This run uses the ASAP7 PDK with modified .lib files. The gates' delay, capacitance and power values were changed, so the results differ from those of the original ASAP7. The other PDK files (.lef, .gds, wire RC) are unchanged.

--- src/rtl/issue_ctrl.sv ---
// issue_ctrl: decode/execute issue controller.
// Tracks in-flight register writes in a per-register pending-count
// scoreboard, generates the decode stall and sequences the post-redirect
// flush window.
//
// Optional feature: define ISSUE_PERF_EN to add the stall_cycles and
// flush_events performance counter outputs.
//
// FSM states
//   state | meaning
//   RUN   | normal issue; hazards evaluated, stall may assert
//   FLUSH | flush held high after a redirect; nothing issues, stall is 0

module issue_ctrl #(
    parameter int NUM_REGS     = 32,
    parameter int CNT_W        = 2,
    parameter int FLUSH_CYCLES = 2
) (
    input  logic        clk,
    input  logic        reset,
    input  logic        dec_valid,
    input  logic [4:0]  dec_rs1_addr,
    input  logic        dec_rs1_used,
    input  logic [4:0]  dec_rs2_addr,
    input  logic        dec_rs2_used,
    input  logic [4:0]  dec_rd_addr,
    input  logic        dec_rd_wr,
    input  logic        dec_serialize,
    input  logic        wb_valid,
    input  logic [4:0]  wb_rd_addr,
    input  logic        redirect_valid,
`ifdef ISSUE_PERF_EN
    output logic [31:0] stall_cycles,
    output logic [15:0] flush_events,
`endif
    output logic        stall,
    output logic        flush,
    output logic        sb_empty,
    output logic        sb_error
);

    localparam int FW = (FLUSH_CYCLES > 1) ? $clog2(FLUSH_CYCLES) : 1;
    localparam logic [FW-1:0] FLUSH_LOAD = FW'(FLUSH_CYCLES - 1);
    localparam logic [CNT_W-1:0] CNT_MAX = {CNT_W{1'b1}};

    typedef enum logic {
        RUN   = 1'b0,
        FLUSH = 1'b1
    } state_t;

    state_t           state;
    logic [FW-1:0]    flush_cnt;
    logic [CNT_W-1:0] cnt     [NUM_REGS];
    logic [CNT_W-1:0] cnt_nxt [NUM_REGS];
    logic             all_zero_nxt;
    logic             err_set;

    logic             rs1_trk;
    logic             rs2_trk;
    logic             rd_trk;
    logic             wb_trk;
    logic             raw_hzd;
    logic             ovf_hzd;
    logic             ser_hzd;
    logic             issue;
    logic             rd_inc;

    // Register 0 is hardwired and addresses past NUM_REGS are not tracked.
    function automatic logic tracked(input logic [4:0] addr);
        return (addr != 5'd0) && (32'(addr) < 32'(NUM_REGS));
    endfunction

    // Hazard detection and issue decision from current registered state.
    always_comb begin
        rs1_trk = tracked(dec_rs1_addr);
        rs2_trk = tracked(dec_rs2_addr);
        rd_trk  = tracked(dec_rd_addr);
        wb_trk  = tracked(wb_rd_addr);
        raw_hzd = (dec_rs1_used && rs1_trk && (cnt[dec_rs1_addr] != '0)) ||
                  (dec_rs2_used && rs2_trk && (cnt[dec_rs2_addr] != '0));
        ovf_hzd = dec_rd_wr && rd_trk && (cnt[dec_rd_addr] == CNT_MAX);
        ser_hzd = dec_serialize && !sb_empty;
        stall   = dec_valid && (state == RUN) && (raw_hzd || ovf_hzd || ser_hzd);
        issue   = dec_valid && !stall && !flush;
        rd_inc  = issue && dec_rd_wr && rd_trk;
        err_set = wb_valid && wb_trk && (cnt[wb_rd_addr] == '0);
    end

    // Next pending counts; a matching issue and writeback cancel out.
    always_comb begin
        all_zero_nxt = 1'b1;
        for (int i = 0; i < NUM_REGS; i++) begin
            logic inc;
            logic dec;
            inc        = rd_inc && (dec_rd_addr == 5'(i));
            dec        = wb_valid && wb_trk && (wb_rd_addr == 5'(i));
            cnt_nxt[i] = cnt[i];
            if (inc && !dec) begin
                cnt_nxt[i] = cnt[i] + 1'b1;
            end else if (dec && !inc && (cnt[i] != '0)) begin
                cnt_nxt[i] = cnt[i] - 1'b1;
            end
            if (cnt_nxt[i] != '0) begin
                all_zero_nxt = 1'b0;
            end
        end
    end

    // Scoreboard counters plus registered empty flag and sticky error.
    always_ff @(posedge clk or negedge reset) begin
        if (!reset) begin
            for (int i = 0; i < NUM_REGS; i++) begin
                cnt[i] <= '0;
            end
            sb_empty <= 1'b1;
            sb_error <= 1'b0;
        end else begin
            for (int i = 0; i < NUM_REGS; i++) begin
                cnt[i] <= cnt_nxt[i];
            end
            sb_empty <= all_zero_nxt;
            if (err_set) begin
                sb_error <= 1'b1;
            end
        end
    end

    // Redirect/flush sequencer; a redirect during FLUSH restarts the window.
    always_ff @(posedge clk or negedge reset) begin
        if (!reset) begin
            state     <= RUN;
            flush_cnt <= '0;
            flush     <= 1'b0;
        end else begin
            case (state)
                RUN: begin
                    if (redirect_valid) begin
                        state     <= FLUSH;
                        flush_cnt <= FLUSH_LOAD;
                        flush     <= 1'b1;
                    end
                end
                FLUSH: begin
                    if (redirect_valid) begin
                        flush_cnt <= FLUSH_LOAD;
                    end else if (flush_cnt == '0) begin
                        state <= RUN;
                        flush <= 1'b0;
                    end else begin
                        flush_cnt <= flush_cnt - 1'b1;
                    end
                end
                default: begin
                    state <= RUN;
                    flush <= 1'b0;
                end
            endcase
        end
    end

`ifdef ISSUE_PERF_EN
    // Saturating stall-cycle count and wrapping redirect count.
    always_ff @(posedge clk or negedge reset) begin
        if (!reset) begin
            stall_cycles <= '0;
            flush_events <= '0;
        end else begin
            if (stall && (stall_cycles != 32'hFFFF_FFFF)) begin
                stall_cycles <= stall_cycles + 32'd1;
            end
            if (redirect_valid) begin
                flush_events <= flush_events + 16'd1;
            end
        end
    end
`endif

endmodule

--- config.mk ---
export PLATFORM = asap7
export DESIGN_NAME = issue_ctrl
export DESIGN_NICKNAME = d
export VERILOG_FILES = /design/src/rtl/issue_ctrl.sv
export SDC_FILE = /design/constraint.sdc
export NUM_CORES = 1
export LEC_CHECK = 0
export BUFFER_PORTS_ARGS = -buffer_cell BUFx2_ASAP7_75t_R
export CAP_MARGIN = 20
export CORE_AREA = 1.2 1.2 13.5 16.2
export CORNER = WC
export DETAILED_ROUTE_END_ITERATION = 8
export DIE_AREA = 0 0 14.7 17.4
export PLACE_DENSITY = 0.81
export SLEW_MARGIN = 20
export SYNTH_ARGS = -nofsm -noshare
export SYNTH_HDL_FRONTEND = slang
export SYNTH_SLANG_ARGS = --single-unit
export WC_NLDM_LIB_FILES = /design/modified/asap7sc7p5t_AO_RVT_SS_nldm_211120.lib /design/modified/asap7sc7p5t_INVBUF_RVT_SS_nldm_220122.lib /design/modified/asap7sc7p5t_OA_RVT_SS_nldm_211120.lib /design/modified/asap7sc7p5t_SIMPLE_RVT_SS_nldm_211120.lib /design/modified/asap7sc7p5t_SEQ_RVT_SS_nldm_220123.lib
--- constraint.sdc ---
# times in ps, capacitances in fF
create_clock -name clk -period 2250 [get_ports clk]
set_input_delay 562.5 -clock clk [delete_from_list [all_inputs] [get_ports clk]]
set_output_delay 562.5 -clock clk [all_outputs]
set_load 1 [all_outputs]
--- asap7_excerpts/config.mk ---
# Excerpt of asap7/config.mk
# A value set with ?= is a default, which the design's own settings replace.
export DONT_USE_CELLS          = *x1p*_ASAP7* *xp*_ASAP7*
export DONT_USE_CELLS          += SDF* ICG*
export MIN_ROUTING_LAYER       ?= M2
export MIN_CLK_ROUTING_LAYER   ?= M4
export MAX_ROUTING_LAYER       ?= M7
--- asap7_excerpts/tech.lef ---
# Excerpt of asap7/lef/asap7_tech_1x_201209.lef
LAYER M1
  TYPE ROUTING ;
  DIRECTION VERTICAL ;
  PITCH 0.036 ;
  WIDTH 0.018 ;
END M1
LAYER M2
  TYPE ROUTING ;
  DIRECTION HORIZONTAL ;
  WIDTH 0.018 ;
  PITCH 0.045 0.036 ;
END M2
LAYER M3
  TYPE ROUTING ;
  DIRECTION VERTICAL ;
  PITCH 0.036 ;
  WIDTH 0.018 ;
END M3
LAYER M4
  TYPE ROUTING ;
  DIRECTION HORIZONTAL ;
  PITCH 0.048 ;
  WIDTH 0.024 ;
END M4
LAYER M5
  TYPE ROUTING ;
  DIRECTION VERTICAL ;
  PITCH 0.048 ;
  WIDTH 0.024 ;
END M5
LAYER M6
  TYPE ROUTING ;
  DIRECTION HORIZONTAL ;
  PITCH 0.064 ;
  WIDTH 0.032 ;
END M6
LAYER M7
  TYPE ROUTING ;
  DIRECTION VERTICAL ;
  PITCH 0.064 ;
  WIDTH 0.032 ;
  TYPE ROUTING ;
  DIRECTION VERTICAL ;
END M7
# Excerpt of asap7/lef/asap7sc7p5t_28_R_1x_220121a.lef
SITE asap7sc7p5t
  CLASS CORE ;
  SIZE 0.054 BY 0.270 ;
END asap7sc7p5t
--- asap7_excerpts/setRC.tcl ---
# Excerpt of asap7/setRC.tcl
# Resistance in kohm and capacitance in fF, per um of wire. Final timing uses extracted values instead.
set_layer_rc -layer M2 -resistance 4.62311E-02 -capacitance 1.84542E-01
set_layer_rc -layer M3 -resistance 3.63251E-02 -capacitance 1.53955E-01
set_layer_rc -layer M4 -resistance 2.03083E-02 -capacitance 1.89434E-01
set_layer_rc -layer M5 -resistance 1.93005E-02 -capacitance 1.71593E-01
set_layer_rc -layer M6 -resistance 1.18619E-02 -capacitance 1.76146E-01
set_layer_rc -layer M7 -resistance 1.25311E-02 -capacitance 1.47030E-01
set_wire_rc -signal -resistance 3.23151E-02 -capacitance 1.73323E-01
set_wire_rc -clock -resistance 5.13971E-02 -capacitance 1.44549E-01
--- asap7_excerpts/modified/cells.lib ---
/* modified .lib (not the original values) */
/* An excerpt, not the whole library; the values are the modified ones that the flow read. It holds,
   for a selection of cell families, the type with the most total area after synthesis of run 1.
   Some cells of the worst setup path after synthesis of run 1 are included. Delay tables are given
   for some arcs of that path, cut to the rows and columns near its slews and loads. Further tables
   are examples, with their first few index points only. Units and nominal conditions, the same in
   each file, are given once. Everything else is left out. */
/* /design/modified/asap7sc7p5t_AO_RVT_SS_nldm_211120.lib (modified) */
library (asap7sc7p5t_AO_RVT_SS_nldm_211120) {
  delay_model : table_lookup;
  capacitive_load_unit (1,ff);
  leakage_power_unit : "1pW";
  time_unit : "1ps";
  voltage_unit : "1V";
  nom_voltage : 0.63;
  lu_table_template (delay_template_7x7_x1) {
    variable_1 : input_net_transition;
    variable_2 : total_output_net_capacitance;
  }
  cell (AO21x1_ASAP7_75t_R) {
    area : 0.08748;
    leakage_power () {
      value : 1818.95;
    }
    pin (Y) {
      direction : output;
      function : "(A1 * A2) + (B)";
      timing () {
        related_pin : "A1";
        timing_sense : positive_unate;
        timing_type : combinational;
        cell_rise (delay_template_7x7_x1) {
          index_1 ("5, 10, 20");
          index_2 ("0.72, 1.44, 2.88");
          values ( \
            "29.1912, 35.4029, 46.8472", \
            "30.685, 36.9004, 48.343", \
            "33.5742, 39.749, 51.1955" \
          );
        }
      }
    }
    pin (A1) {
      direction : input;
      capacitance : 0.45791;
    }
    pin (A2) {
      direction : input;
      capacitance : 0.470144;
    }
    pin (B) {
      direction : input;
      capacitance : 0.470935;
    }
  }
}
/* /design/modified/asap7sc7p5t_INVBUF_RVT_SS_nldm_220122.lib (modified) */
library (asap7sc7p5t_INVBUF_RVT_SS_nldm_211120) {
  lu_table_template (delay_template_7x7_x1) {
    variable_1 : input_net_transition;
    variable_2 : total_output_net_capacitance;
  }
  cell (BUFx2_ASAP7_75t_R) {
    area : 0.0729;
    leakage_power () {
      value : 2357.38;
    }
    pin (Y) {
      direction : output;
      function : "A";
    }
    pin (A) {
      direction : input;
      capacitance : 0.390005;
    }
  }
  cell (BUFx4f_ASAP7_75t_R) {
    area : 0.11664;
    pin (Y) {
      direction : output;
      function : "A";
      timing () {
        related_pin : "A";
        timing_sense : positive_unate;
        timing_type : combinational;
        cell_fall (delay_template_7x7_x1) {
          index_1 ("10, 20");
          index_2 ("2.88, 5.76, 11.52, 23.04");
          values ( \
            "31.4471, 36.5955, 45.4253, 61.7418", \
            "35.5515, 40.6921, 49.5213, 65.8581" \
          );
        }
      }
    }
    pin (A) {
      direction : input;
      capacitance : 0.730431;
    }
  }
  cell (BUFx6f_ASAP7_75t_R) {
    area : 0.1458;
    pin (Y) {
      direction : output;
      function : "A";
      timing () {
        related_pin : "A";
        timing_sense : positive_unate;
        timing_type : combinational;
        cell_fall (delay_template_7x7_x1) {
          index_1 ("5, 10, 20");
          index_2 ("2.88, 5.76, 11.52");
          values ( \
            "26.4812, 30.3028, 36.6678", \
            "28.6174, 32.3667, 38.6763", \
            "32.5533, 36.3775, 42.7571" \
          );
        }
      }
    }
    pin (A) {
      direction : input;
      capacitance : 0.861815;
    }
  }
  cell (INVx1_ASAP7_75t_R) {
    area : 0.04374;
    leakage_power () {
      value : 594.013;
    }
    pin (Y) {
      direction : output;
      function : "!A";
    }
    pin (A) {
      direction : input;
      capacitance : 0.625067;
    }
  }
  cell (INVx3_ASAP7_75t_R) {
    area : 0.0729;
    pin (Y) {
      direction : output;
      function : "!A";
      timing () {
        related_pin : "A";
        timing_sense : negative_unate;
        timing_type : combinational;
        cell_fall (delay_template_7x7_x1) {
          index_1 ("10, 20, 40");
          index_2 ("1.44, 2.88, 5.76");
          values ( \
            "7.12663, 9.05932, 13.0367", \
            "9.42556, 12.085, 16.2239", \
            "12.5678, 16.3947, 22.0292" \
          );
        }
      }
    }
    pin (A) {
      direction : input;
      capacitance : 1.77354;
    }
  }
}
/* /design/modified/asap7sc7p5t_OA_RVT_SS_nldm_211120.lib (modified) */
library (asap7sc7p5t_OA_RVT_SS_nldm_211120) {
  lu_table_template (delay_template_7x7_x1) {
    variable_1 : input_net_transition;
    variable_2 : total_output_net_capacitance;
  }
  power_lut_template (power_template_7x7_x1) {
    variable_1 : input_transition_time;
    variable_2 : total_output_net_capacitance;
  }
  cell (OA211x2_ASAP7_75t_R) {
    area : 0.11664;
    leakage_power () {
      value : 2963.03;
    }
    pin (Y) {
      direction : output;
      function : "(A1 * B * C) + (A2 * B * C)";
      internal_power () {
        related_pin : "C";
        when : "(!A1 * A2 * B)";
        rise_power (power_template_7x7_x1) {
          index_1 ("5, 10");
          index_2 ("1.44, 2.88, 5.76");
          values ( \
            "0.109595, 0.112467, 0.116551", \
            "0.10908, 0.11196, 0.116082" \
          );
        }
      }
    }
    pin (A1) {
      direction : input;
      capacitance : 0.38464;
    }
    pin (A2) {
      direction : input;
      capacitance : 0.409193;
    }
    pin (B) {
      direction : input;
      capacitance : 0.310201;
    }
    pin (C) {
      direction : input;
      capacitance : 0.318883;
    }
  }
  cell (OA21x2_ASAP7_75t_R) {
    area : 0.10206;
    pin (Y) {
      direction : output;
      function : "(A1 * B) + (A2 * B)";
      timing () {
        related_pin : "A2";
        timing_sense : positive_unate;
        timing_type : combinational;
        cell_fall (delay_template_7x7_x1) {
          index_1 ("20, 40, 80");
          index_2 ("1.44, 2.88");
          values ( \
            "49.5041, 56.0221", \
            "57.1325, 63.6178", \
            "69.9003, 76.6292" \
          );
        }
      }
    }
    pin (A1) {
      direction : input;
      capacitance : 0.436054;
    }
    pin (A2) {
      direction : input;
      capacitance : 0.461485;
    }
    pin (B) {
      direction : input;
      capacitance : 0.451867;
    }
  }
  cell (OAI21x1_ASAP7_75t_R) {
    area : 0.11664;
    pin (Y) {
      direction : output;
      function : "(!A1 * !A2) + (!B)";
      timing () {
        related_pin : "A1";
        timing_sense : negative_unate;
        timing_type : combinational;
        cell_rise (delay_template_7x7_x1) {
          index_1 ("20, 40, 80");
          index_2 ("1.44, 2.88");
          values ( \
            "29.7833, 41.2125", \
            "37.4283, 48.7343", \
            "48.0021, 63.2729" \
          );
        }
      }
    }
    pin (A1) {
      direction : input;
      capacitance : 0.874004;
    }
    pin (A2) {
      direction : input;
      capacitance : 0.743212;
    }
    pin (B) {
      direction : input;
      capacitance : 0.992426;
    }
  }
}
/* /design/modified/asap7sc7p5t_SIMPLE_RVT_SS_nldm_211120.lib (modified) */
library (asap7sc7p5t_SIMPLE_RVT_SS_nldm_211120) {
  lu_table_template (delay_template_7x7_x1) {
    variable_1 : input_net_transition;
    variable_2 : total_output_net_capacitance;
  }
  power_lut_template (power_template_7x7_x1) {
    variable_1 : input_transition_time;
    variable_2 : total_output_net_capacitance;
  }
  cell (AND2x2_ASAP7_75t_R) {
    area : 0.08748;
    leakage_power () {
      value : 2936;
    }
    pin (Y) {
      direction : output;
      function : "(A * B)";
    }
    pin (A) {
      direction : input;
      capacitance : 0.443021;
    }
    pin (B) {
      direction : input;
      capacitance : 0.485484;
    }
  }
  cell (AND3x4_ASAP7_75t_R) {
    area : 0.20412;
    pin (Y) {
      direction : output;
      function : "(A * B * C)";
      timing () {
        related_pin : "C";
        timing_sense : positive_unate;
        timing_type : combinational;
        cell_rise (delay_template_7x7_x1) {
          index_1 ("40, 80");
          index_2 ("2.88, 5.76, 11.52");
          values ( \
            "50.3777, 57.1002, 68.6482", \
            "57.393, 64.3927, 75.9934" \
          );
        }
      }
    }
    pin (A) {
      direction : input;
      capacitance : 0.920354;
    }
    pin (B) {
      direction : input;
      capacitance : 0.878764;
    }
    pin (C) {
      direction : input;
      capacitance : 0.910306;
    }
  }
  cell (NAND2x1_ASAP7_75t_R) {
    area : 0.08748;
    leakage_power () {
      value : 826.119;
    }
    pin (Y) {
      direction : output;
      function : "(!A) + (!B)";
      timing () {
        related_pin : "A";
        timing_sense : negative_unate;
        timing_type : combinational;
        cell_rise (delay_template_7x7_x1) {
          index_1 ("5, 10");
          index_2 ("0.72, 1.44");
          values ( \
            "12.3789, 16.3041", \
            "13.7386, 17.6975" \
          );
        }
      }
      internal_power () {
        related_pin : "B";
        rise_power (power_template_7x7_x1) {
          index_1 ("5, 10");
          index_2 ("0.72, 1.44, 2.88");
          values ( \
            "0.125416, 0.129338, 0.132192", \
            "0.120265, 0.125177, 0.128579" \
          );
        }
      }
    }
    pin (A) {
      direction : input;
      capacitance : 1.05438;
    }
    pin (B) {
      direction : input;
      capacitance : 1.05387;
    }
  }
  cell (NOR2x1_ASAP7_75t_R) {
    area : 0.08748;
    leakage_power () {
      value : 1095.55;
    }
    pin (Y) {
      direction : output;
      function : "(!A * !B)";
      timing () {
        related_pin : "A";
        timing_sense : negative_unate;
        timing_type : combinational;
        cell_rise (delay_template_7x7_x1) {
          index_1 ("5, 10, 20");
          index_2 ("0.72, 1.44");
          values ( \
            "17.5703, 23.4294", \
            "19.6268, 25.5294", \
            "23.1868, 29.1335" \
          );
        }
      }
    }
    pin (A) {
      direction : input;
      capacitance : 0.770968;
    }
    pin (B) {
      direction : input;
      capacitance : 0.783636;
    }
  }
  cell (OR3x1_ASAP7_75t_R) {
    area : 0.08748;
    leakage_power () {
      value : 889.288;
    }
    pin (Y) {
      direction : output;
      function : "(A) + (B) + (C)";
    }
    pin (A) {
      direction : input;
      capacitance : 0.653523;
    }
    pin (B) {
      direction : input;
      capacitance : 0.607975;
    }
    pin (C) {
      direction : input;
      capacitance : 0.608595;
    }
  }
  cell (OR4x1_ASAP7_75t_R) {
    area : 0.10206;
    pin (Y) {
      direction : output;
      function : "(A) + (B) + (C) + (D)";
      timing () {
        related_pin : "D";
        timing_sense : positive_unate;
        timing_type : combinational;
        cell_fall (delay_template_7x7_x1) {
          index_1 ("10, 20");
          index_2 ("0.72, 1.44, 2.88");
          values ( \
            "55.0146, 61.0088, 70.6021", \
            "56.7197, 62.7218, 72.3121" \
          );
        }
      }
    }
    pin (A) {
      direction : input;
      capacitance : 0.659246;
    }
    pin (B) {
      direction : input;
      capacitance : 0.606757;
    }
    pin (C) {
      direction : input;
      capacitance : 0.601965;
    }
    pin (D) {
      direction : input;
      capacitance : 0.624686;
    }
  }
  cell (TIEHIx1_ASAP7_75t_R) {
    area : 0.04374;
    leakage_power () {
      value : 0.835105;
    }
    pin (H) {
      direction : output;
      function : "1";
    }
  }
  cell (XOR2x2_ASAP7_75t_R) {
    area : 0.16038;
    leakage_power () {
      value : 2830.72;
    }
    pin (Y) {
      direction : output;
      function : "(A * !B) + (!A * B)";
      timing () {
        related_pin : "A";
        timing_sense : positive_unate;
        timing_type : combinational;
        when : "!B";
        cell_rise (delay_template_7x7_x1) {
          index_1 ("5, 10");
          index_2 ("1.44, 2.88");
          values ( \
            "27.2131, 32.2431", \
            "28.4131, 33.4323" \
          );
        }
      }
    }
    pin (A) {
      direction : input;
      capacitance : 0.79642;
    }
    pin (B) {
      direction : input;
      capacitance : 0.847087;
    }
  }
}
/* /design/modified/asap7sc7p5t_SEQ_RVT_SS_nldm_220123.lib (modified) */
library (asap7sc7p5t_SEQ_RVT_SS_nldm_220123) {
  lu_table_template (delay_template_7x7) {
    variable_1 : input_net_transition;
    variable_2 : total_output_net_capacitance;
  }
  power_lut_template (passive_power_template_7x1) {
    variable_1 : input_transition_time;
  }
  cell (DFFASRHQNx1_ASAP7_75t_R) {
    area : 0.37908;
    leakage_power () {
      value : 3083.38;
    }
    pin (QN) {
      direction : output;
      function : "IQN";
      timing () {
        related_pin : "CLK";
        timing_sense : non_unate;
        timing_type : rising_edge;
        cell_rise (delay_template_7x7) {
          index_1 ("5, 10, 20");
          index_2 ("0.72, 1.44, 2.88");
          values ( \
            "71.6405, 79.3648, 92.1732", \
            "73.3904, 81.1287, 93.9333", \
            "76.9228, 84.6685, 97.4748" \
          );
        }
      }
    }
    pin (CLK) {
      direction : input;
      capacitance : 0.516439;
      internal_power () {
        when : "(!D * !RESETN * !SETN * !QN)";
        rise_power (passive_power_template_7x1) {
          index_1 ("5, 10");
          values ( \
            "0.125238, 0.124311" \
          );
        }
      }
    }
    pin (D) {
      direction : input;
      capacitance : 0.628095;
    }
    pin (RESETN) {
      direction : input;
      capacitance : 0.83779;
    }
    pin (SETN) {
      direction : input;
      capacitance : 1.22143;
    }
    ff (IQN,IQNN) {
      clear : "!SETN";
      clocked_on : "CLK";
      next_state : "!D";
      preset : "!RESETN";
    }
  }
}
The following results are with the modified .lib, not the original.
Use of the excerpt's cells after synthesis of run 1
Cells by type
  DFFASRHQNx1: count 67, total area 25.398 µm²
  OA211x2: count 80, total area 9.331 µm²
  NAND2x1: count 99, total area 8.661 µm²
  INVx1: count 151, total area 6.605 µm²
  BUFx2: count 74, total area 5.395 µm²
  AND2x2: count 57, total area 4.986 µm²
  NOR2x1: count 57, total area 4.986 µm²
  OA21x2: count 41, total area 4.184 µm²
  AO21x1: count 45, total area 3.937 µm²
  OR3x1: count 45, total area 3.937 µm²
  OR4x1: count 34, total area 3.470 µm²
  OAI21x1: count 24, total area 2.799 µm²
  BUFx4f: count 5, total area 0.583 µm²
  XOR2x2: count 2, total area 0.321 µm²
  AND3x4: count 1, total area 0.204 µm²
  BUFx6f: count 1, total area 0.146 µm²
  INVx3: count 1, total area 0.073 µm²
  TIEHIx1: count 1, total area 0.044 µm²
  types not in the excerpt (24): count 256, total area 30.764 µm²
  all cells: count 1041, total area 115.824 µm²

Worst setup path after synthesis of run 1, arc by arc
Ideal clock, no wire load.
Start of the path
  kind: input to output
  arrival at the input port: 562.5 ps
Arcs
  BUFx6f: pins A->Y, transitions fall->fall, input transition 0.0 ps, output load 3.25 fF, arc delay 24.8 ps
  BUFx4f: pins A->Y, transitions fall->fall, input transition 14.5 ps, output load 7.65 fF, arc delay 41.3 ps
  OA211x2: pins A1->Y, transitions fall->fall, input transition 29.6 ps, output load 0.46 fF, arc delay 61.9 ps
  OA21x2: pins A2->Y, transitions fall->fall, input transition 24.0 ps, output load 0.62 fF, arc delay 47.3 ps
  OR4x1: pins D->Y, transitions fall->fall, input transition 17.1 ps, output load 0.31 fF, arc delay 52.8 ps
  OA211x2: pins B->Y, transitions fall->fall, input transition 17.1 ps, output load 1.30 fF, arc delay 68.9 ps
  OAI21x1: pins A1->Y, transitions fall->rise, input transition 29.3 ps, output load 2.77 fF, arc delay 43.8 ps
  AND3x4: pins C->Y, transitions rise->rise, input transition 64.8 ps, output load 3.87 fF, arc delay 57.1 ps
  INVx3: pins A->Y, transitions rise->fall, input transition 27.6 ps, output load 4.21 fF, arc delay 15.9 ps
  BUFx12f: pins A->Y, transitions fall->fall, input transition 17.0 ps, output load 6.14 fF, arc delay 31.9 ps
  BUFx12f: pins A->Y, transitions fall->fall, input transition 14.8 ps, output load 6.17 fF, arc delay 31.0 ps
  BUFx3: pins A->Y, transitions fall->fall, input transition 14.9 ps, output load 7.08 fF, arc delay 44.7 ps
End of the path
  arrival time: 1084.1 ps
  required time: 1687.5 ps
  setup slack: 603.4 ps

The following results are with the modified .lib, not the original.
==> out/metrics.csv, run 1 <==
metric;value;unit
Util after Layout;65.4;%
final setup violation count;0;
Post-DP Area;117;µm²
final hold violations;0;
H-tree levels;3;
post-synth cell types;42;
YS warnings;1;
post-route cell area;119;µm²
Layout Skew;9.56;ps
IO Pins;33;
worst-path fanout max;24;
CTS Sinks;67;
DRT iter0 DRCs;354;
leak pwr;1330;nW
startpoint types;primary input;
CTS tree;done;
ys async rst share;100;%
Pwr per Cell Area;939;nW/µm²
area of the die;256;µm²
Tot GR Track Use;14.6;%
critical path class;in2out;
DRT antenna net count;0;
Top FF cell, synth;DFFASRHQNx1;
Nets;1092;
Hold Slack;76.4;ps
max capacitance violation total;0;
slack of the critical path;496;ps
Core Region;182;µm²
Fillers;1029;
Synth Cell Area;116;µm²
Slew HR;27.9;%
period utilisation layout;78.0;%
outcome;completed;
fin cells;1178;
Mapped Cells;1041;
number of buffers created by CTS;9;
Starting Density;63.6;%
Via Count;10000;
Worst-path clk slew;42;ps
post-synth top area share;21.9;%
drt wl/cell;2.63;µm
Routed WL;3100;µm
port bufs;32;
Final Power;0.112;mW
Hold Crit Class;reg2reg;
post-synthesis register bit count;67;
dpl hpwl;2390;µm
Reg area;25.4;µm²
Skew-Pair Late Insertion Delay;109;ps
Die Wd;14.7;µm
Area Growth Syn to Fin;2.77;%
multi-input logic area;76.2;µm²
register area share after synthesis;21.9;%
die height;17.4;µm
Ant. Diodes;0;
worst path required time;1688;ps
Worst EP arrival;1191;ps
routability-driven placement congestion ratio;0.638;
postcts setup bufs;0;
Syn Area/Cell;0.111;µm²
CTS max path bufs;2;
Final TNS setup;0;ps
DP Cell Count;1162;
Tightest Pin Transition;231;ps
RSZ-0062 raised after global routing;false;
IR drop worst, VDD;0.355;mV
area leader, netlist;DFFASRHQNx1;
Fmax;570;MHz
minimum clock period after layout;1754;ps
hold_buf cts;0;
share of cells above drive strength 1;26.2;%
dpl ws;519;ps
vias in the first global route;8533;
Final Max Slew Viols;0;
vias per cell;8.52;
DRT Pass-1 Iters;4;
Worst setup EP type;primary output;
pin count of the biggest net entering global routing;78;
CTS resizes;0;
Root Driver;BUFx4;
Synth area leaders;DFFASRHQNx1, OA211x2, NAND2x1;
global route overflow;0;
row count;55;
# DRC;0;
first-pass GRT wire length;4600;µm
cell type report:
cell class | count | share of cell area, %
Tie cell | 67 | 2.46
Clock inverter | 4 | 0.245
Clock buffer | 12 | 1.29
Timing Repair Buffer | 35 | 2.36
Inverter | 152 | 5.61
Multi-Input combinational cell | 731 | 64.0
Tap cell | 110 | 2.69
Sequential cell | 67 | 21.3
worst paths after layout:
path	slack [ps]	to	cells past startpoint	from
setup / recovery	496	stall	10	dec_rd_addr[1]
hold / removal	76	sb_error	1	sb_error
setup reg to reg	1136	sb_empty	15	cnt[54]
hold reg to reg	76	sb_error	1	sb_error
max in group asynchronous	1636	cnt[22]	2	reset
min in group asynchronous	461	cnt[41]	1	reset
cells in the mapped netlist, types with 2 or more instances:
master / count
BUFx4f: 5
AND2x2: 57
DFFASRHQNx1: 67
NAND3x1: 17
NOR3x1: 12
AOI21x1: 22
AOI211x1: 3
BUFx3: 7
INVx1: 151
OA33x2: 3
BUFx2: 74
AOI22x1: 3
OR2x2: 36
AO32x1: 4
BUFx12f: 3
AO22x1: 3
OR4x1: 34
NAND2x1: 99
OA21x2: 41
NOR2x1: 57
OR3x1: 45
AND4x1: 21
OA221x2: 2
AOI221x1: 7
OAI21x1: 24
AND5x1: 17
OR5x1: 15
XOR2x2: 2
AO31x2: 2
AND3x1: 56
OA211x2: 80
AO21x1: 45
AO221x1: 18
logic make-up after synthesis:
logic type,count (synthesis),share of synthesized area [%]
XOR/XNOR,3,0.415
buffers and inverters,242,12.3
AND/OR/NAND/NOR,468,38.9
flip-flops,67,21.9
other,1,0.0378
AO/OA/AOI/OAI,260,26.4
placed cells by master (no fill, tap or decap), drive strengths merged, types with 45 or more instances in the layout:
master	count
AND3	57
OA211	80
NOR2	57
NAND2	99
DFFASRHQN	67
AO21	45
AND2	57
OR3	45
TIEHI	67
BUF	47
INV	156
sequential cells by signal, summed over array words and instances (netlist names):
signal     count
flush_cnt      1
sb_error       1
sb_empty       1
state          1
flush          1
cnt           62
worst max-delay path, stage by stage:
cell     delay, ps
BUFx2           73
INVx1           78
OA211x2        106
OA21x2          48
OR4x1           55
OA211x2         72
OAI21x1         49
AND3x4          87
INVx3           17
BUFx2           35
power by group:
part	leakage [nW]	total, mW	internal [mW]	switching, mW
registers	107	0.0333	0.0179	0.0153
clock network	38.0	0.0204	0.00875	0.0116
logic	1180	0.0580	0.0231	0.0337
total	1330	0.112	0.0497	0.0607
metal layers:
| layer | up-vias | global-route usage, % | wire length, µm |
|---|---|---|---|
| M7 | - | 0 | 0 |
| M6 | 0 | 0 | 6 |
| M5 | 4 | 5.13 | 153 |
| M4 | 128 | 3.62 | 441 |
| M3 | 977 | 31.1 | 1580 |
| M2 | 5304 | 30.8 | 918 |
| M1 | 3625 | - | - |
No activity file was read; power rests on OpenSTA's default activity.
==> run 2, diff against run 1 <==
--- a/config.mk
+++ b/config.mk
@@ -5,13 +5,14 @@
 export SDC_FILE = /design/constraint.sdc
 export NUM_CORES = 1
 export LEC_CHECK = 0
+export ABC_AREA = 1
 export BUFFER_PORTS_ARGS = -buffer_cell BUFx2_ASAP7_75t_R
 export CAP_MARGIN = 20
-export CORE_AREA = 1.2 1.2 13.5 16.2
+export CORE_AREA = 1.2 1.2 15 18
 export CORNER = WC
 export DETAILED_ROUTE_END_ITERATION = 8
-export DIE_AREA = 0 0 14.7 17.4
-export PLACE_DENSITY = 0.81
+export DIE_AREA = 0 0 16.2 19.2
+export PLACE_DENSITY = 0.76
 export SLEW_MARGIN = 20
 export SYNTH_ARGS = -nofsm -noshare
 export SYNTH_HDL_FRONTEND = slang
==> constraint.sdc (replaced) <==
# times in ps, capacitances in fF
create_clock -name clk -period 1465 [get_ports clk]
set_input_delay 366.25 -clock clk [delete_from_list [all_inputs] [get_ports clk]]
set_output_delay 366.25 -clock clk [all_outputs]
set_load 1 [all_outputs]
The following results are with the modified .lib, not the original.
==> run 2 against run 1 <==
  * Design area grew 14%
  * Critical endpoint unchanged
  * Synthesized area grew 13%
  * Critical path type unchanged
  * Combinational power grew 140%
  * Flip-flop and latch count is the same
==> out/metrics.csv, run 2 <==
metric;value;unit;change
outcome;completed;;unchanged
dpl ws;182;ps;was 519 ps
Adder-Cell Fraction of Synth Area;0;%;unchanged
ys async rst share;100;%;unchanged
CTS resizes;0;;unchanged
Die Wd;16.2;µm;was 14.7 µm
critical path class;in2out;;unchanged
Worst setup EP type;primary output;;unchanged
Synth Cell Area;130;µm²;was 116 µm²
area leader, netlist;DFFASRHQNx1;;unchanged
Final TNS setup;0;ps;unchanged
final hold violations;0;;unchanged
most common cell in the netlist;NAND2x1;;was INVx1
Pwr per Cell Area;1710;nW/µm²;was 939 nW/µm²
Root Driver;BUFx4;;unchanged
share of cells above drive strength 1;15.6;%;was 26.2%
Fillers;1325;;was 1,029
Util after Layout;60.0;%;was 65.4%
DRT antenna net count;0;;unchanged
Fmax;772;MHz;
pin count of the biggest net entering global routing;56;;was 78
final setup violation count;0;;unchanged
Biggest register;cnt;;unchanged
Reg area;25.4;µm²;unchanged
global route overflow;0;;unchanged
post-synthesis register bit count;67;;unchanged
RSZ-0062 raised after global routing;false;;unchanged
Hold Crit Class;reg2reg;;unchanged
Starting Density;57.7;%;was 63.6%
routability-driven placement congestion ratio;0.661;;was 0.638
period utilisation layout;88.4;%;
number of buffers created by CTS;9;;unchanged
YS warnings;1;;unchanged
multi-input logic area;86.7;µm²;was 76.2 µm²
area of the die;311;µm²;was 256 µm²
Syn Area/Cell;0.112;µm²;was 0.111 µm²
leak pwr;1170;nW;was 1330 nW
post-synth top area share;19.5;%;was 21.9%
Tightest Pin Transition;221;ps;was 231 ps
worst-path fanout max;17;;was 24
dpl hpwl;2460;µm;was 2390 µm
xor/xnor share of the synthesized area;6.89;%;was 0.415%
Mapped Cells;1164;;was 1,041
first-pass GRT wire length;4620;µm;was 4600 µm
port bufs;32;;unchanged
row count;61;;was 55
# DRC;0;;unchanged
DRT iter0 DRCs;255;;was 354
CTS tree;done;;unchanged
Via Count;9458;;was 10.0k
DRT Pass-1 Iters;4;;unchanged
drt wl/cell;2.28;µm;was 2.63 µm
Routed WL;3060;µm;was 3100 µm
H-tree levels;3;;unchanged
CTS max path bufs;2;;unchanged
minimum clock period after layout;1295;ps;
top cells by count, synth;NAND2x1, INVx1, NAND3x1, DFFASRHQNx1, OAI21x1;;was INVx1, NAND2x1, OA211x2, BUFx2, DFFASRHQNx1
post-synthesis compound-gate area fraction;13.9;%;was 26.4%
hold_buf cts;0;;unchanged
slack of the critical path;170;ps;was 496 ps
Nets;1245;;was 1,092
Slew HR;30.8;%;was 27.9%
most frequent cells in the layout;NAND2x1, INVx1, NAND3x1;;was INVx1, NAND2x1, OA211x2
vias per cell;7.04;;was 8.52
largest family of logic cells by synthesized area;simple AND/OR/NAND/NOR gates;;unchanged
Layout Skew;9.95;ps;was 9.56 ps
register area share after synthesis;19.5;%;was 21.9%
commonest non-fill, non-tap cell in the layout;NAND2x1;;was INVx1
post-synthesis simple-gate area fraction;45.7;%;was 38.9%
post-synth cell types;36;;was 42
startpoint types;primary input;;unchanged
die height;19.2;µm;was 17.4 µm
Area Growth Syn to Fin;4.01;%;was 2.77%
Final Max Slew Viols;0;;unchanged
Largest register FFs;62;;unchanged
Skew-Pair Late Insertion Delay;111;ps;was 109 ps
Tot GR Track Use;12.1;%;was 14.6%
Core Region;226;µm²;was 182 µm²
IR drop worst, VDD;0.656;mV;was 0.355 mV
max capacitance violation total;0;;unchanged
postcts setup bufs;0;;unchanged
Synth area leaders;DFFASRHQNx1, NAND2x1, NAND3x1;;was DFFASRHQNx1, OA211x2, NAND2x1
R2R Setup Slk;640;ps;was 1136 ps
vias in the first global route;8453;;was 8,533
Ant. Diodes;0;;unchanged
IO Pins;33;;unchanged
Top FF cell, synth;DFFASRHQNx1;;unchanged
Worst-path clk slew;43;ps;was 42 ps
Worst EP arrival;929;ps;was 1191 ps
CTS Sinks;67;;unchanged
worst path required time;1099;ps;was 1688 ps
-- run 2: routing by layer --
metal,vias to the layer above,routed length [µm],track usage [%]
M1,3563,-,-
M2,5190,1050,26.6
M3,632,1590,26.5
M4,73,318,2.31
M5,0,94,2.86
M6,0,0,0
M7,-,0,0
-- run 2: logic make-up (layout without fill, tap and decap cells) --
logic type / count (synthesis) / count (layout)
AO/OA/AOI/OAI: 153 / 153
XOR/XNOR: 56 / 56
buffers and inverters: 330 / 321
flip-flops: 67 / 67
other: 1 / 67
AND/OR/NAND/NOR: 557 / 557
-- run 2: area by class of cell --
class	instances	share of cell area, %
Sequential cell	67	18.7
Timing Repair Buffer	38	2.39
Inverter	267	8.89
Clock buffer	10	0.871
Clock inverter	6	0.377
Tie cell	67	2.16
Multi-Input combinational cell	766	64.0
Tap cell	122	2.62
-- run 2: final timing paths --
kind / startpoint / end / depth (start not counted)
min in group asynchronous: reset / cnt[8] / 1
max: dec_rd_addr[0] / stall / 14
max reg2reg: cnt[50] / sb_empty / 22
min reg2reg: sb_error / sb_error / 1
min: sb_error / sb_error / 1
max in group asynchronous: reset / sb_empty / 2
-- run 2: critical path, cell delays in order --
cell     delay, ps
BUFx2          101
INVx2           83
NOR2x2         102
NAND2x1         29
NAND2x1         21
OAI21x1         22
NAND2x1         29
OAI21x1         24
NAND2x1         27
NAND3x1         17
NAND2x1         15
OAI21x1         33
INVx1           17
BUFx2           32
-- run 2: power by group --
group          switching, mW  internal (mW)
registers             0.0263         0.0349
clock network         0.0192         0.0111
logic                 0.0925         0.0470
-- run 2: through the flow --
step	cells	hold WS [ps]	power, mW	cell area, µm²
2_1_floorplan	1230	73.6	0.183	133
3_3_place_gp	1327	76.9	0.199	134
3_5_place_dp	1327	77.0	0.200	134
4_1_cts	1343	76.7	0.231	136
5_1_grt	1343	78.2	0.242	136
6_report	1343	76.5	0.232	136
==> run 3, diff against run 2 <==
--- a/config.mk
+++ b/config.mk
@@ -6,7 +6,7 @@
 export NUM_CORES = 1
 export LEC_CHECK = 0
 export ABC_AREA = 1
-export BUFFER_PORTS_ARGS = -buffer_cell BUFx2_ASAP7_75t_R
+export BUFFER_PORTS_ARGS = -buffer_cell BUFx3_ASAP7_75t_R
 export CAP_MARGIN = 20
 export CORE_AREA = 1.2 1.2 15 18
 export CORNER = WC
The following results are with the modified .lib, not the original.
==> run 3 against run 2 <==
  * Count of clock-buffer cells in the layout is 3 higher
  * Global-route usage about the same
  * Clock power increased by 13%
  * Setup slack better by 3.4 ps
  * Core utilization is 0.28 points higher
  * Sequential share of layout area decreased by 0.088 points
  * Flip-flop and latch count is the same
  * Total power increased by 1.8%
  * Largest cell class unchanged
==> out/metrics.csv, run 3 (same netlist as run 2, synthesis figures left out) <==
metric;value;unit;change
final hold violations;0;;unchanged
outcome;completed;;unchanged
Skew-Pair Late Insertion Delay;109;ps;was 111 ps
DRT iter0 DRCs;184;;was 255
H-tree levels;3;;unchanged
DRT antenna net count;0;;unchanged
IO Pins;33;;unchanged
Slew HR;24.7;%;was 30.8%
R2R Setup Slk;644;ps;was 640 ps
Tot GR Track Use;12.0;%;was 12.1%
startpoint types;primary input;;unchanged
critical path's largest stage delay;102;ps;about the same
area of the die;311;µm²;unchanged
number of buffers created by CTS;9;;unchanged
WP buf/inv;4;;unchanged
final setup violation count;0;;unchanged
crit-path cells;BUFx3, INVx2, NOR2x2, NAND2x1, NAND2x1, OAI21x1, NAND2x1, OAI21x1, NAND2x1, NAND3x1, NAND2x1, OAI21x1, INVx1, BUFx3;;was BUFx2, INVx2, NOR2x2, NAND2x1, NAND2x1, OAI21x1, NAND2x1, OAI21x1, NAND2x1, NAND3x1, NAND2x1, OAI21x1, INVx1, BUFx2
dpl hpwl;2480;µm;was 2460 µm
port bufs;32;;unchanged
Root Driver;BUFx4;;unchanged
global route overflow;0;;unchanged
Area Growth Syn to Fin;4.50;%;was 4.01%
max capacitance violation total;0;;unchanged
Layout Skew;8.93;ps;was 9.95 ps
row count;61;;unchanged
Ant. Diodes;0;;unchanged
CTS Sinks;67;;unchanged
worst path required time;1099;ps;about the same
Worst setup EP type;primary output;;unchanged
# DRC;0;;unchanged
Worst path slowest cell;NOR2x2;;unchanged
postcts setup bufs;0;;unchanged
Via Count;9376;;was 9,458
Core Region;226;µm²;unchanged
DR WL M4;284;µm;was 318 µm
min-delay src;sb_error;;unchanged
DRT Pass-1 Iters;4;;unchanged
commonest non-fill, non-tap cell in the layout;NAND2x1;;unchanged
worst-path fanout max;28;;was 17
CTS max path bufs;2;;unchanged
Tightest Pin Transition;241;ps;was 221 ps
Fmax;774;MHz;was 772 MHz
Biggest register;cnt;;unchanged
leak pwr;1200;nW;was 1170 nW
vias in the first global route;8271;;was 8,453
R2R depth;22;;unchanged
minimum clock period after layout;1292;ps;was 1295 ps
Worst-path clk slew;46;ps;was 43 ps
Final Max Slew Viols;0;;unchanged
IR drop worst, VDD;0.674;mV;was 0.656 mV
drt wl/cell;2.30;µm;was 2.28 µm
cell depth of the worst hold path;1;;unchanged
wire length on M2;1070;µm;was 1050 µm
pin count of the biggest net entering global routing;49;;was 56
CTS tree;done;;unchanged
most used cell, CP;NAND2x1;;unchanged
first-pass GRT wire length;4600;µm;was 4620 µm
Routed WL;3080;µm;was 3060 µm
r2r endpoint;sb_empty;;unchanged
CTS resizes;0;;unchanged
Pwr per Cell Area;1740;nW/µm²;was 1710 nW/µm²
Final TNS setup;0;ps;unchanged
Nets;1244;;was 1,245
share of cells above drive strength 1;15.6;%;about the same
RSZ-0062 raised after global routing;false;;unchanged
reg-to-reg critical path startpoint;cnt[40];;was cnt[50]
Largest register FFs;62;;unchanged
critical path depth;14;;unchanged
die height;19.2;µm;unchanged
DP Cell Count;1326;;was 1,327
Starting Density;57.7;%;unchanged
Worst EP arrival;925;ps;was 929 ps
routability-driven placement congestion ratio;0.665;;was 0.661
fin cells;1342;;was 1,343
Largest delay share family, worst path;simple AND/OR/NAND/NOR gates;;unchanged
critical path launch point;dec_rd_addr[0];;unchanged
critical path class;in2out;;unchanged
M3 wire length;1650;µm;was 1590 µm
period utilisation layout;88.2;%;was 88.4%
most frequent cells in the layout;NAND2x1, INVx1, NAND3x1;;unchanged
hold_buf cts;0;;unchanged
vias per cell;6.99;;was 7.04
Hold Crit Endpoint;sb_error;;unchanged
Hold Crit Class;reg2reg;;unchanged
Die Wd;16.2;µm;unchanged
run 3: cell count changes in the layout (fill, tap and decap cells not counted), sizes merged:
cell and delta:
INV -3, BUF +2
run 3: area by class of cell:
type	count	area, µm²
clock inverters	3	0.233
well taps	122	3.56
repair buffers	37	3.54
clock buffers	13	1.79
flip-flops and latches	67	25.4
fillers	1256	89.7
tie cells	67	2.93
inverters	267	12.0
multi-input cells	766	86.7
run 3: worst max-delay path by stage:
stage                     endpoint  slack [ps]
after global placement       stall         191
after global routing         stall         154
after CTS                    stall         184
after floorplan              stall         310
after detailed placement     stall         186
final                        stall         173
run 3: power by group:
group	internal, mW	switching [mW]
Combinational	0.0473	0.0928
Sequential	0.0349	0.0260
Clock	0.0157	0.0186
run 3: through the flow:
stage / hold slack [ps] / cell area [µm²] / power, mW / worst slack [ps] / util, %
after floorplan: 73.6 / 133 / 0.183 / 310 / -
after global placement: 77.0 / 134 / 0.199 / 191 / 59.4
after detailed placement: 81.1 / 134 / 0.201 / 186 / 59.4
after CTS: 81.2 / 136 / 0.235 / 184 / 60.3
after global routing: 85.2 / 136 / 0.245 / 154 / 60.3
final: 80.7 / 136 / 0.237 / 173 / 60.3
run 3: worst register-to-register path, delay by kind of cell (launching register included):
family | cells | stage delay, ps
AO/OA/AOI/OAI | 4 | 121
buffers and inverters | 2 | 98
flip-flops | 1 | 143
AND/OR/NAND/NOR | 16 | 433
run 3: per-layer routing:
metal | part of all wire (%) | GRT usage, %
M2 | 35 | 26.4
M3 | 53 | 27.1
M4 | 9.2 | 1.85
M5 | 2.5 | 2.50
M6 | 0 | 0
M7 | 0 | 0
